Note: the PDK is modified. The flow below ran on IHP SG13G2 with a modified .lib file, in which the cells' delays, pin capacitances and power were randomly rescaled. The results are therefore not those of the original IHP SG13G2. The other PDK files (.lef, .gds, wire RC) are unchanged.

==> config.mk <==
export PLATFORM = ihp-sg13g2
export DESIGN_NAME = pipe_stage_reg
export DESIGN_NICKNAME = d
export VERILOG_FILES = /design/src/rtl/pipe_stage_reg.sv
export SDC_FILE = /design/constraint.sdc
export NUM_CORES = 1
export LEC_CHECK = 0
export BUFFER_PORTS_ARGS = -buffer_cell sg13g2_buf_4
export CORE_ASPECT_RATIO = 2
export CORE_MARGIN = 20
export CORE_UTILIZATION = 45
export CTS_CLUSTER_DIAMETER = 80
export DETAILED_ROUTE_END_ITERATION = 16
export LIB_FILES = /design/modified/sg13g2_stdcell_typ_1p20V_25C.lib
export PLACE_DENSITY = 0.68
export SLEW_MARGIN = 20
export SYNTH_ARGS = -nofsm -noshare
export SYNTH_HDL_FRONTEND = slang
export SYNTH_SLANG_ARGS = --single-unit
==> constraint.sdc <==
create_clock -name clk -period 2 [get_ports clk]
set_input_delay 0.4 -clock clk [delete_from_list [all_inputs] [get_ports clk]]
set_output_delay 0.4 -clock clk [all_outputs]
set_load 0.02 [all_outputs]
==> src/rtl/pipe_stage_reg.sv <==
// Reusable pipeline-stage register: head entry plus optional skid entry under valid/ready,
// with flush/stall hazard control, control zeroing on bubbles and a saturating bubble counter.
module pipe_stage_reg #(
  parameter int DATA_W         = 128,
  parameter int CTRL_W         = 16,
  parameter int SKID           = 1,
  parameter int FLUSH_CLR_DATA = 1,
  parameter int CNT_W          = 16
) (
  input  logic              clk,
  input  logic              rst,
  input  logic              flush,
  input  logic              stall,
  input  logic              in_valid,
  output logic              in_ready,
  input  logic [DATA_W-1:0] in_data,
  input  logic [CTRL_W-1:0] in_ctrl,
  output logic              out_valid,
  input  logic              out_ready,
  output logic [DATA_W-1:0] out_data,
  output logic [CTRL_W-1:0] out_ctrl,
  output logic [1:0]        occupancy,
  output logic [CNT_W-1:0]  bubble_cnt
);

  typedef enum logic [1:0] {
    EMPTY = 2'd0,
    ONE   = 2'd1,
    TWO   = 2'd2
  } state_t;

  state_t state;
  state_t state_next;

  logic [DATA_W-1:0] head_data;
  logic [CTRL_W-1:0] head_ctrl;
  logic [DATA_W-1:0] skid_data;
  logic [CTRL_W-1:0] skid_ctrl;
  logic              room;
  logic              accept;
  logic              drain;

  // Handshake: a transfer happens on a side only in a cycle where both valid and ready
  // are high (accept upstream, drain downstream). Hazard controls mask both sides, so a
  // flushed or stalled cycle never moves an entry; valid never waits on ready.
  assign accept = in_valid & in_ready;
  assign drain  = out_valid & out_ready;

  // State register
  always_ff @(posedge clk) begin
    if (rst) begin
      state <= EMPTY;
    end else begin
      state <= state_next;
    end
  end

  // Next-state logic
  always_comb begin
    state_next = state;
    if (flush) begin
      state_next = EMPTY;
    end else if (!stall) begin
      case (state)
        EMPTY: if (accept) state_next = ONE;
        ONE: begin
          if (accept && !drain) begin
            state_next = (SKID != 0) ? TWO : ONE;
          end else if (!accept && drain) begin
            state_next = EMPTY;
          end
        end
        TWO:     if (drain) state_next = ONE;
        default: state_next = EMPTY;
      endcase
    end
  end

  // Output logic; without a skid entry, readiness passes straight through from downstream
  always_comb begin
    room      = 1'b0;
    in_ready  = 1'b0;
    out_valid = 1'b0;
    out_ctrl  = '0;
    out_data  = head_data;
    occupancy = state;
    if (SKID != 0) begin
      room = (state != TWO);
    end else begin
      room = (state == EMPTY) || out_ready;
    end
    in_ready  = !rst && !flush && !stall && room;
    out_valid = (state != EMPTY) && !stall && !flush;
    out_ctrl  = out_valid ? head_ctrl : '0;
  end

  // Entry storage; a departing entry leaves its data in the head but its control becomes a no-op
  always_ff @(posedge clk) begin
    if (rst) begin
      head_data <= '0;
      head_ctrl <= '0;
      skid_data <= '0;
      skid_ctrl <= '0;
    end else if (flush) begin
      head_ctrl <= '0;
      skid_ctrl <= '0;
      if (FLUSH_CLR_DATA != 0) begin
        head_data <= '0;
        skid_data <= '0;
      end
    end else if (!stall) begin
      case (state)
        EMPTY: begin
          if (accept) begin
            head_data <= in_data;
            head_ctrl <= in_ctrl;
          end
        end
        ONE: begin
          if (accept && drain) begin
            head_data <= in_data;
            head_ctrl <= in_ctrl;
          end else if (accept) begin
            skid_data <= in_data;
            skid_ctrl <= in_ctrl;
          end else if (drain) begin
            head_ctrl <= '0;
          end
        end
        TWO: begin
          if (drain) begin
            head_data <= skid_data;
            head_ctrl <= skid_ctrl;
            skid_ctrl <= '0;
          end
        end
        default: begin
          head_ctrl <= '0;
          skid_ctrl <= '0;
        end
      endcase
    end
  end

  // Bubble counter: every non-reset cycle without a valid output, saturating
  always_ff @(posedge clk) begin
    if (rst) begin
      bubble_cnt <= '0;
    end else if (!out_valid && (bubble_cnt != {CNT_W{1'b1}})) begin
      bubble_cnt <= bubble_cnt + CNT_W'(1);
    end
  end

endmodule

==> ihp-sg13g2_excerpts/config.mk <==
# From ihp-sg13g2/config.mk (excerpt)
# A value set with ?= is a default, which the design's own settings replace.
export DONT_USE_CELLS += \
sg13g2_lgcp_1 \
sg13g2_sighold \
sg13g2_slgcp_1 \
sg13g2_dfrbp_2
export IO_PLACER_V ?= Metal2
export IO_PLACER_H ?= Metal3
export MIN_ROUTING_LAYER    ?= Metal2
export MAX_ROUTING_LAYER    ?= Metal5
==> ihp-sg13g2_excerpts/tech.lef <==
# From ihp-sg13g2/lef/sg13g2_tech.lef (excerpt)
LAYER Metal2
  TYPE ROUTING ;
  DIRECTION VERTICAL ;
  PITCH 0.48 ;
  WIDTH 0.20 ;
END Metal2
LAYER Metal3
  TYPE ROUTING ;
  DIRECTION HORIZONTAL ;
  PITCH 0.42 ;
  WIDTH 0.20 ;
END Metal3
LAYER Metal4
  TYPE ROUTING ;
  DIRECTION VERTICAL ;
  PITCH 0.48 ;
  WIDTH 0.20 ;
END Metal4
LAYER Metal5
  TYPE ROUTING ;
  DIRECTION HORIZONTAL ;
  PITCH 0.42 ;
  WIDTH 0.20 ;
END Metal5
# From ihp-sg13g2/lef/sg13g2_stdcell.lef (excerpt)
SITE CoreSite
  CLASS CORE ;
  SIZE 0.48 BY 3.78 ;
END CoreSite
==> ihp-sg13g2_excerpts/setRC.tcl <==
# From ihp-sg13g2/setRC.tcl (excerpt)
# kohm/um and pF/um, for estimates until the routed wires are extracted.
set_layer_rc -layer Metal2 -resistance 2.53519E-03 -capacitance 1.69121E-04
set_layer_rc -layer Metal3 -resistance 1.54329E-03 -capacitance 1.82832E-04
set_layer_rc -layer Metal4 -resistance 6.31424E-04 -capacitance 1.66454E-04
set_layer_rc -layer Metal5 -resistance 6.84051E-04 -capacitance 8.57431E-05
set_wire_rc -signal -resistance 2.07259E-03 -capacitance 1.73072E-04
set_wire_rc -clock -resistance 2.48603E-03 -capacitance 1.44812E-04
==> ihp-sg13g2_excerpts/modified/cells.lib <==
/* Modified .lib (not the original IHP SG13G2 values) */
/* An excerpt, not the whole library; the values are the modified ones that the flow read. It holds,
   for a selection of cell families, the type with the most instances after synthesis. It also
   covers part of the worst setup path after layout. Some of that path's arcs have their delay
   table, with only the index points near the path's slews and loads. The other tables are samples,
   cut to their first index points. Other cells, attributes and tables are omitted. */
/* /design/modified/sg13g2_stdcell_typ_1p20V_25C.lib (modified) */
library (sg13g2_stdcell_typ_1p20V_25C) {
  delay_model : table_lookup;
  capacitive_load_unit (1,pf);
  leakage_power_unit : "1pW";
  time_unit : "1ns";
  voltage_unit : "1V";
  input_threshold_pct_fall : 50;
  input_threshold_pct_rise : 50;
  nom_voltage : 1.2;
  output_threshold_pct_fall : 50;
  output_threshold_pct_rise : 50;
  slew_lower_threshold_pct_fall : 20;
  slew_lower_threshold_pct_rise : 20;
  slew_upper_threshold_pct_fall : 80;
  slew_upper_threshold_pct_rise : 80;
  power_lut_template (POWER_7x7ds1) {
    variable_1 : input_transition_time;
    variable_2 : total_output_net_capacitance;
  }
  lu_table_template (TIMING_DELAY_7x7ds1) {
    variable_1 : input_net_transition;
    variable_2 : total_output_net_capacitance;
  }
  power_lut_template (passive_POWER_7x1ds1) {
    variable_1 : input_transition_time;
  }
  cell (sg13g2_a221oi_1) {
    area : 14.5152;
    cell_leakage_power : 183.113;
    pin (Y) {
      direction : "output";
      function : "!((A1*A2)+(B1*B2)+C1)";
      max_capacitance : 0.3;
      timing () {
        related_pin : "A1";
        timing_sense : negative_unate;
        timing_type : combinational;
        cell_rise (TIMING_DELAY_7x7ds1) {
          index_1 ("0.0186, 0.0966, 0.174");
          index_2 ("0.001, 0.0234, 0.039");
          values ( \
            "0.0950431, 0.273541, 0.39598", \
            "0.120272, 0.300642, 0.423385", \
            "0.137782, 0.32107, 0.444074" \
          );
        }
      }
      internal_power () {
        related_pin : "C1";
        rise_power (POWER_7x7ds1) {
          index_1 ("0.0186, 0.0966, 0.174");
          index_2 ("0.001, 0.0234");
          values ( \
            "0.0053117, 0.00575705", \
            "0.00510748, 0.00541643", \
            "0.00529932, 0.00542349" \
          );
        }
      }
    }
    pin (A1) {
      direction : "input";
      capacitance : 0.00284789;
    }
    pin (A2) {
      direction : "input";
      capacitance : 0.00288237;
    }
    pin (B1) {
      direction : "input";
      capacitance : 0.00280755;
    }
    pin (B2) {
      direction : "input";
      capacitance : 0.00289977;
    }
    pin (C1) {
      direction : "input";
      capacitance : 0.00274166;
    }
  }
  cell (sg13g2_and2_1) {
    area : 9.072;
    cell_leakage_power : 222.928;
    pin (X) {
      direction : "output";
      function : "(A*B)";
      max_capacitance : 0.3;
      timing () {
        related_pin : "B";
        timing_sense : positive_unate;
        timing_type : combinational;
        cell_rise (TIMING_DELAY_7x7ds1) {
          index_1 ("0.0186, 0.0966, 0.174, 0.3294");
          index_2 ("0.001, 0.0234");
          values ( \
            "0.063778, 0.125736", \
            "0.0916038, 0.154273", \
            "0.110574, 0.174321", \
            "0.137938, 0.203956" \
          );
        }
      }
    }
    pin (A) {
      direction : "input";
      capacitance : 0.00246628;
    }
    pin (B) {
      direction : "input";
      capacitance : 0.00246004;
    }
  }
  cell (sg13g2_buf_1) {
    area : 7.2576;
    cell_leakage_power : 147.825;
    pin (X) {
      direction : "output";
      function : "A";
      max_capacitance : 0.3;
    }
    pin (A) {
      direction : "input";
      capacitance : 0.00203705;
    }
  }
  cell (sg13g2_buf_4) {
    area : 14.5152;
    pin (X) {
      direction : "output";
      function : "A";
      max_capacitance : 1.2;
      timing () {
        related_pin : "A";
        timing_sense : positive_unate;
        timing_type : combinational;
        cell_rise (TIMING_DELAY_7x7ds1) {
          index_1 ("0.0186, 0.0966, 0.174");
          index_2 ("0.001, 0.0936");
          values ( \
            "0.053147, 0.109854", \
            "0.0844215, 0.142015", \
            "0.106552, 0.166" \
          );
        }
      }
    }
    pin (A) {
      direction : "input";
      capacitance : 0.00333193;
    }
  }
  cell (sg13g2_dfrbpq_1) {
    area : 48.9888;
    cell_leakage_power : 837.246;
    pin (Q) {
      direction : "output";
      function : "IQ";
      max_capacitance : 0.3;
      timing () {
        related_pin : "CLK";
        timing_sense : non_unate;
        timing_type : rising_edge;
        cell_rise (TIMING_DELAY_7x7ds1) {
          index_1 ("0.0186, 0.0966, 0.174");
          index_2 ("0.001, 0.0234");
          values ( \
            "0.109418, 0.155089", \
            "0.135718, 0.181791", \
            "0.153686, 0.199675" \
          );
        }
      }
    }
    pin (CLK) {
      direction : "input";
      capacitance : 0.00202187;
      internal_power () {
        rise_power (passive_POWER_7x1ds1) {
          index_1 ("0.0186, 0.0966, 0.174");
          values ( \
            "0.0190005, 0.0183361, 0.0183815" \
          );
        }
      }
    }
    pin (D) {
      direction : "input";
      capacitance : 0.00103632;
    }
    pin (RESET_B) {
      direction : "input";
      capacitance : 0.00371326;
    }
    ff (IQ,IQN) {
      clear : "RESET_B'";
      clocked_on : "CLK";
      next_state : "D";
    }
  }
  cell (sg13g2_inv_1) {
    area : 5.4432;
    cell_leakage_power : 54.8128;
    pin (Y) {
      direction : "output";
      function : "!(A)";
      max_capacitance : 0.3;
    }
    pin (A) {
      direction : "input";
      capacitance : 0.00263805;
    }
  }
  cell (sg13g2_inv_4) {
    area : 10.8864;
    pin (Y) {
      direction : "output";
      function : "!(A)";
      max_capacitance : 1.2;
      timing () {
        related_pin : "A";
        timing_sense : negative_unate;
        timing_type : combinational;
        cell_rise (TIMING_DELAY_7x7ds1) {
          index_1 ("0.0186, 0.0966");
          index_2 ("0.001, 0.0936");
          values ( \
            "0.0157074, 0.079345", \
            "0.029202, 0.119215" \
          );
        }
      }
    }
    pin (A) {
      direction : "input";
      capacitance : 0.0103234;
    }
  }
  cell (sg13g2_mux2_1) {
    area : 18.144;
    cell_leakage_power : 426.166;
    pin (X) {
      direction : "output";
      function : "(!S*A0)+(S*A1)";
      max_capacitance : 0.3;
      timing () {
        related_pin : "A0";
        timing_sense : positive_unate;
        timing_type : combinational;
        cell_rise (TIMING_DELAY_7x7ds1) {
          index_1 ("0.0186, 0.0966");
          index_2 ("0.001, 0.0234");
          values ( \
            "0.0505456, 0.0957274", \
            "0.0732667, 0.118661" \
          );
        }
      }
      internal_power () {
        related_pin : "S";
        rise_power (POWER_7x7ds1) {
          index_1 ("0.0186, 0.0966, 0.174");
          index_2 ("0.001, 0.0234");
          values ( \
            "0.00980291, 0.010214", \
            "0.00970426, 0.0100945", \
            "0.00967057, 0.00998431" \
          );
        }
      }
    }
    pin (A0) {
      direction : "input";
      capacitance : 0.00239127;
    }
    pin (A1) {
      direction : "input";
      capacitance : 0.00248076;
    }
    pin (S) {
      direction : "input";
      capacitance : 0.00434327;
    }
  }
  cell (sg13g2_nand2_1) {
    area : 7.2576;
    cell_leakage_power : 102.369;
    pin (Y) {
      direction : "output";
      function : "!(A*B)";
      max_capacitance : 0.3;
    }
    pin (A) {
      direction : "input";
      capacitance : 0.00199129;
    }
    pin (B) {
      direction : "input";
      capacitance : 0.0020549;
    }
  }
  cell (sg13g2_nand2_2) {
    area : 10.8864;
    pin (Y) {
      direction : "output";
      function : "!(A*B)";
      max_capacitance : 0.6;
      timing () {
        related_pin : "A";
        timing_sense : negative_unate;
        timing_type : combinational;
        cell_fall (TIMING_DELAY_7x7ds1) {
          index_1 ("0.0966, 0.174, 0.3294");
          index_2 ("0.001, 0.0468, 0.078");
          values ( \
            "0.0413646, 0.144402, 0.201612", \
            "0.0513905, 0.174967, 0.235686", \
            "0.0648852, 0.223054, 0.294036" \
          );
        }
      }
    }
    pin (A) {
      direction : "input";
      capacitance : 0.00385822;
    }
    pin (B) {
      direction : "input";
      capacitance : 0.00394206;
    }
  }
  cell (sg13g2_nor2_1) {
    area : 7.2576;
    cell_leakage_power : 116.922;
    pin (Y) {
      direction : "output";
      function : "!(A+B)";
      max_capacitance : 0.3;
      timing () {
        related_pin : "B";
        timing_sense : negative_unate;
        timing_type : combinational;
        cell_rise (TIMING_DELAY_7x7ds1) {
          index_1 ("0.0186, 0.0966");
          index_2 ("0.001, 0.0234");
          values ( \
            "0.0301271, 0.142701", \
            "0.0495706, 0.17271" \
          );
        }
      }
    }
    pin (A) {
      direction : "input";
      capacitance : 0.00294946;
    }
    pin (B) {
      direction : "input";
      capacitance : 0.00283149;
    }
  }
  cell (sg13g2_o21ai_1) {
    area : 9.072;
    cell_leakage_power : 167.165;
    pin (Y) {
      direction : "output";
      function : "!((A1+A2)*B1)";
      max_capacitance : 0.3;
      timing () {
        related_pin : "A1";
        timing_sense : negative_unate;
        timing_type : combinational;
        cell_rise (TIMING_DELAY_7x7ds1) {
          index_1 ("0.0186, 0.0966, 0.174");
          index_2 ("0.001, 0.0234");
          values ( \
            "0.0507995, 0.169957", \
            "0.0724647, 0.194584", \
            "0.0865518, 0.215661" \
          );
        }
      }
    }
    pin (A1) {
      direction : "input";
      capacitance : 0.00354013;
    }
    pin (A2) {
      direction : "input";
      capacitance : 0.00350763;
    }
    pin (B1) {
      direction : "input";
      capacitance : 0.00337011;
    }
  }
  cell (sg13g2_or2_1) {
    area : 9.072;
    cell_leakage_power : 142.47;
    pin (X) {
      direction : "output";
      function : "(A+B)";
      max_capacitance : 0.3;
      timing () {
        related_pin : "A";
        timing_sense : positive_unate;
        timing_type : combinational;
        cell_rise (TIMING_DELAY_7x7ds1) {
          index_1 ("0.0186, 0.0966");
          index_2 ("0.001, 0.0234");
          values ( \
            "0.0349474, 0.0758514", \
            "0.0579888, 0.0992174" \
          );
        }
      }
    }
    pin (A) {
      direction : "input";
      capacitance : 0.00224656;
    }
    pin (B) {
      direction : "input";
      capacitance : 0.00209038;
    }
  }
  cell (sg13g2_tiehi) {
    area : 7.2576;
    cell_leakage_power : 95.8091;
    pin (L_HI) {
      direction : "output";
      function : "1";
    }
  }
  cell (sg13g2_xor2_1) {
    area : 14.5152;
    cell_leakage_power : 225.477;
    pin (X) {
      direction : "output";
      function : "(A^B)";
      max_capacitance : 0.3;
      timing () {
        related_pin : "A";
        timing_sense : non_unate;
        timing_type : combinational;
        cell_rise (TIMING_DELAY_7x7ds1) {
          index_1 ("0.0186, 0.0966");
          index_2 ("0.001, 0.0234");
          values ( \
            "0.0393466, 0.127747", \
            "0.0585175, 0.149924" \
          );
        }
      }
    }
    pin (A) {
      direction : "input";
      capacitance : 0.00551546;
    }
    pin (B) {
      direction : "input";
      capacitance : 0.00493019;
    }
  }
}
(results with the modified .lib)
==> The excerpt's cells in the synthesized netlist <==
{ "synth_cells_by_type": {"columns": ["cell", "count", "area_um2"], "rows": [
  ["dfrbpq_1", 306, 14990.6],
  ["nand2_1", 277, 2010.4],
  ["inv_1", 151, 821.9],
  ["nor2_1", 149, 1081.4],
  ["mux2_1", 145, 2630.9],
  ["a221oi_1", 145, 2104.7],
  ["buf_1", 82, 595.1],
  ["buf_4", 21, 304.8],
  ["and2_1", 21, 190.5],
  ["o21ai_1", 21, 190.5],
  ["xor2_1", 4, 58.1],
  ["or2_1", 4, 36.3],
  ["nand2_2", 2, 21.8],
  ["inv_4", 1, 10.9],
  ["tiehi", 1, 7.3],
  ["other types (17)", 256, 2512.9],
  ["total", 1586, 27567.9]
]} }

==> Cell delays on the worst setup path of the routed design <==
Extracted parasitics: loads include the wires, and delays are computed at the effective capacitance, not at the whole load.
{ "layout_launch": {"kind": "input port to output port", "port_arrival_ns": 0.4000} }
{ "layout_arcs": {"columns": ["cell", "arc", "edge_in_out", "input_wire_delay_ns", "in_slew_ns", "fanout", "output_load_pF", "arc_delay_ns", "out_arrival_ns"], "rows": [
  ["buf_4", "A -> X", "fall -> fall", 0.0002, 0.0004, 6, 0.0344, 0.0570, 0.4572],
  ["nor2_1", "B -> Y", "fall -> rise", 0.0012, 0.0295, 4, 0.0219, 0.1389, 0.5973],
  ["nand2_2", "A -> Y", "rise -> fall", 0.0003, 0.1641, 5, 0.0250, 0.1133, 0.7109],
  ["inv_4", "A -> Y", "fall -> rise", 0.0004, 0.0914, 7, 0.0426, 0.0675, 0.7788],
  ["buf_1", "A -> X", "rise -> rise", 0.0005, 0.0578, 7, 0.0500, 0.1540, 0.9332],
  ["and2_1", "B -> X", "rise -> rise", 0.0017, 0.1564, 1, 0.0069, 0.1230, 1.0578],
  ["buf_4", "A -> X", "rise -> rise", 0.0001, 0.0385, 1, 0.0230, 0.0746, 1.1325]
]} }
{ "layout_capture": {"arrival_ns": 1.1328, "required_ns": 1.6000, "slack_ns": 0.4672} }

(results with the modified .lib)
==> impl_metrics.csv <==
group,metric,value,unit
cells_and_area,drive_gt1_share,16.6,%
floorplanning,die_w,215,um
cells_and_area,fin_nets,2464,
timing,hold_viol,0,
route,avgViaCountPerCell,5.51,
pwr,swShare,8.40,%
timing,slew_violations,0,
clocking,cts_tree,"done",
placed_design,port_buffers,313,
cells_and_area,multiInputGateArea,10400,um^2
pwr,intPower,21400,uW
route,detail-route-antenna-nets,0,
worst_setup_path,cp-end-kind,"output port",
route,top_layer_used,"Metal4",
timing,fmax,0.652,GHz
synth,synth.most_common_cell,"dfrbpq_1",
global_route,grt_pass1_vias,13174,
timing,grt_setup_unrepaired,"false",
worst_setup_path,required,1600,ps
synth,seq_area_frac_synth,54.4,%
timing,max_slew_margin,82.2,%
synth,synthFlopType,"dfrbpq_1",
pwr,ir_drop,29800,uV
clocking,cts.repair.resized,0,
timing,fanout_violations,0,
pwr,clkPwrFrac,34.5,%
synth,ys_warn_count,1,
route,wl_metal3,27.2,mm
synth,ys_seq_elements,306,
clocking,clock_tree.root_cell,"buf_16",
worst_setup_path,cpPeakStageDelay,150,ps
floorplanning,rows,91,
placed_design,routabilityCongestion,0.556,
route,wl_metal4,1.46,mm
placed_design,dp_hpwl,50.5,mm
clocking,cts.htree.levels,3,
route,drc_errors,0,
worst_setup_path,worstPathMaxFanout,7,
floorplanning,die_h,390,um
pwr,leakage,2.67,uW
synth,synth_common_cells,"dfrbpq_1, nand2_1, inv_1",
timing,setup_tns,0,ps
job,maxCapViolCount,0,
pwr,combPwrFrac,3.7,%
cells_and_area,area_growth,33.3,%
timing,clock_skew,4.02,ps
floorplanning,core,60100,um^2
synth,netlist_instances,1586,
timing,period_share,76.6,%
pwr,seq_power_share,61.8,%
route,wl,61.6,mm
placed_design,dpl_cell_area,34500,um^2
timing,fin_crit,1530,ps
synth,yosys.area.top_type_share,54.4,%
worst_setup_path,crit_chain,"buf_4, nor2_1, nand2_2, inv_4, buf_1, and2_1, buf_4",
floorplanning,taps,0,
route,avgRoutedWirePerCell,26.6,um
pwr,powerDensity,635,nW/um^2
cells_and_area,register_area,15000,um^2
synth,synthTopCellsByArea,"dfrbpq_1, mux2_1, a221oi_1, nand2_1, a21oi_1",
clocking,clock_latency,190,ps
synth,ys_types,32,
cells_and_area,finish.instance_area,36700,um^2
synth,avgSynthCellArea,17.4,um^2
global_route,antenna_found_initial,0,
worst_setup_path,critPathKind,"input port to output port",
global_route,globalRoute.totalOverflow,0,
worst_setup_path,cp_common_cell,"buf_4",
worst_setup_path,cp_top_family,"simple AND/OR/NAND/NOR gates",
clocking,path_clk_slew,20,ps
pwr,p_sw,1960,uW
worst_setup_path,cp_slowest_cell,"buf_1",
global_route,grt_max_degree,9,
clocking,cts-hold-fix-buffers,0,
timing,setup_viol,0,
clocking,numCtsBuffers,48,
global_route,grt_pass1_wl,93.5,mm
outcome,status,"complete, no violations",
global_route,grtUsageTotal,9.64,%
floorplanning,start_util,45.9,%
worst_setup_path,critPathBufInv,4,
route,drt-initial-drc-count,654,
route,dr.pass1.iters,5,
timing,worst_pin_slew,446,ps
min_path,worst_hold_path_type,"flop to flop",
cells_and_area,num-fill-cells,3203,
synth,synth_top_area_cell,"dfrbpq_1",
clocking,cts_setup_buffers,0,
route,drt-metal2-wl,33.0,mm
clocking,clock_sinks,306,
cells_and_area,diodes,0,
clocking,clk_path_buf_depth,3,
worst_setup_path,startpoint_type,"input port",
worst_setup_path,arrival,1130,ps
synth,synthesis.area,27600,um^2
floorplanning,die_area,83900,um^2
floorplanning,io_pins,314,
route,num_vias,12739,
cells_and_area,fin_util,61.1,%
[layout make-up]
cell class / instances / area share [%]
inverter: 152 / 2.27
multi-input combinational: 982 / 28.2
tie: 306 / 6.04
clock buffer: 49 / 6.05
sequential: 306 / 40.8
clock inverter: 1 / 0.0296
timing repair buffer: 518 / 16.6
[placed cells by master, fill, tap and decap left out]
cell type  netlist  routed
buf_4           21     316
tiehi            1     306
buf_1           82     192
nand4_1          5       5
a21o_1           1       1
nor3_1          26      26
nor2_1         149     149
xnor2_1          3       3
o21ai_1         21      21
nor2b_1         19      19
buf_16           0      49
a221oi_1       145     145
nand3b_1         2       2
a22oi_1          2       2
and2_1          21      21
buf_8            6       2
nor3_2           1       1
dfrbpq_1       306     306
buf_2           36       8
mux2_1         145     145
and3_1           2       2
a21oi_1        137     137
nor4_2           3       3
xor2_1           4       4
inv_1          151     151
nand2_2          2       2
nand3_1          7       7
inv_4            1       2
nand2b_1         4       4
a21oi_2          1       1
or2_1            4       4
nand2_1        277     277
or4_1            1       1
[path summary, 6_finish.rpt]
path         slack (ps)            end           from  cells past startpoint
max reg2reg         480   out_data[89]   occupancy[1]                     10
min                 210  skid_data[65]  skid_data[65]                      2
min reg2reg         210  skid_data[65]  skid_data[65]                      2
max                 470    out_ctrl[5]          stall                      7
[worst reg2reg max path: stages (launching register included)]
cell	delay, ps
dfrbpq_1	130
buf_1	120
buf_1	170
nand2_1	280
buf_2	180
buf_2	100
buf_4	80
buf_1	100
mux2_1	100
nor2_1	30
a221oi_1	130
[flip-flops by register name (all words and copies together), names as in the netlist]
name and cells:
bubble_cnt 16, head_ctrl 16, occupancy 2, out_data 128, skid_ctrl 16, skid_data 128
[metal layers]
layer	vias to the layer above	global-route usage [%]
Metal4	0	0.0821
Metal5	-	0
Metal2	5722	24.3
Metal3	246	15.0
Metal1	6771	-
[power by group through the flow]
stage	Sequential, uW	Clock [uW]	Combinational, uW
global placement	14500	0	844
floorplan	14500	0	366
finish	14400	8050	860
detailed placement	14500	0	849
CTS	14400	8120	852
global route	14400	8330	930
[metrics by stage]
stage	instances	setup slack [ps]	hold slack, ps	power (uW)
floorplan	1891	586	197	14900
global placement	2264	400	203	15300
detailed placement	2264	362	206	15400
CTS	2314	431	210	23400
global route	2314	303	218	23700
finish	2314	467	208	23300
[cell families after synthesis]
logic type / Yosys count / synth area share (%)
flip-flops: 306 / 54.4
buffers and inverters: 297 / 7.98
multiplexers: 145 / 9.54
AO/OA/AOI/OAI: 307 / 13.0
AND/OR/NAND/NOR: 523 / 14.7
XOR/XNOR: 7 / 0.369
other: 1 / 0.0263
Note: power is estimated with default switching activity, not from simulation.
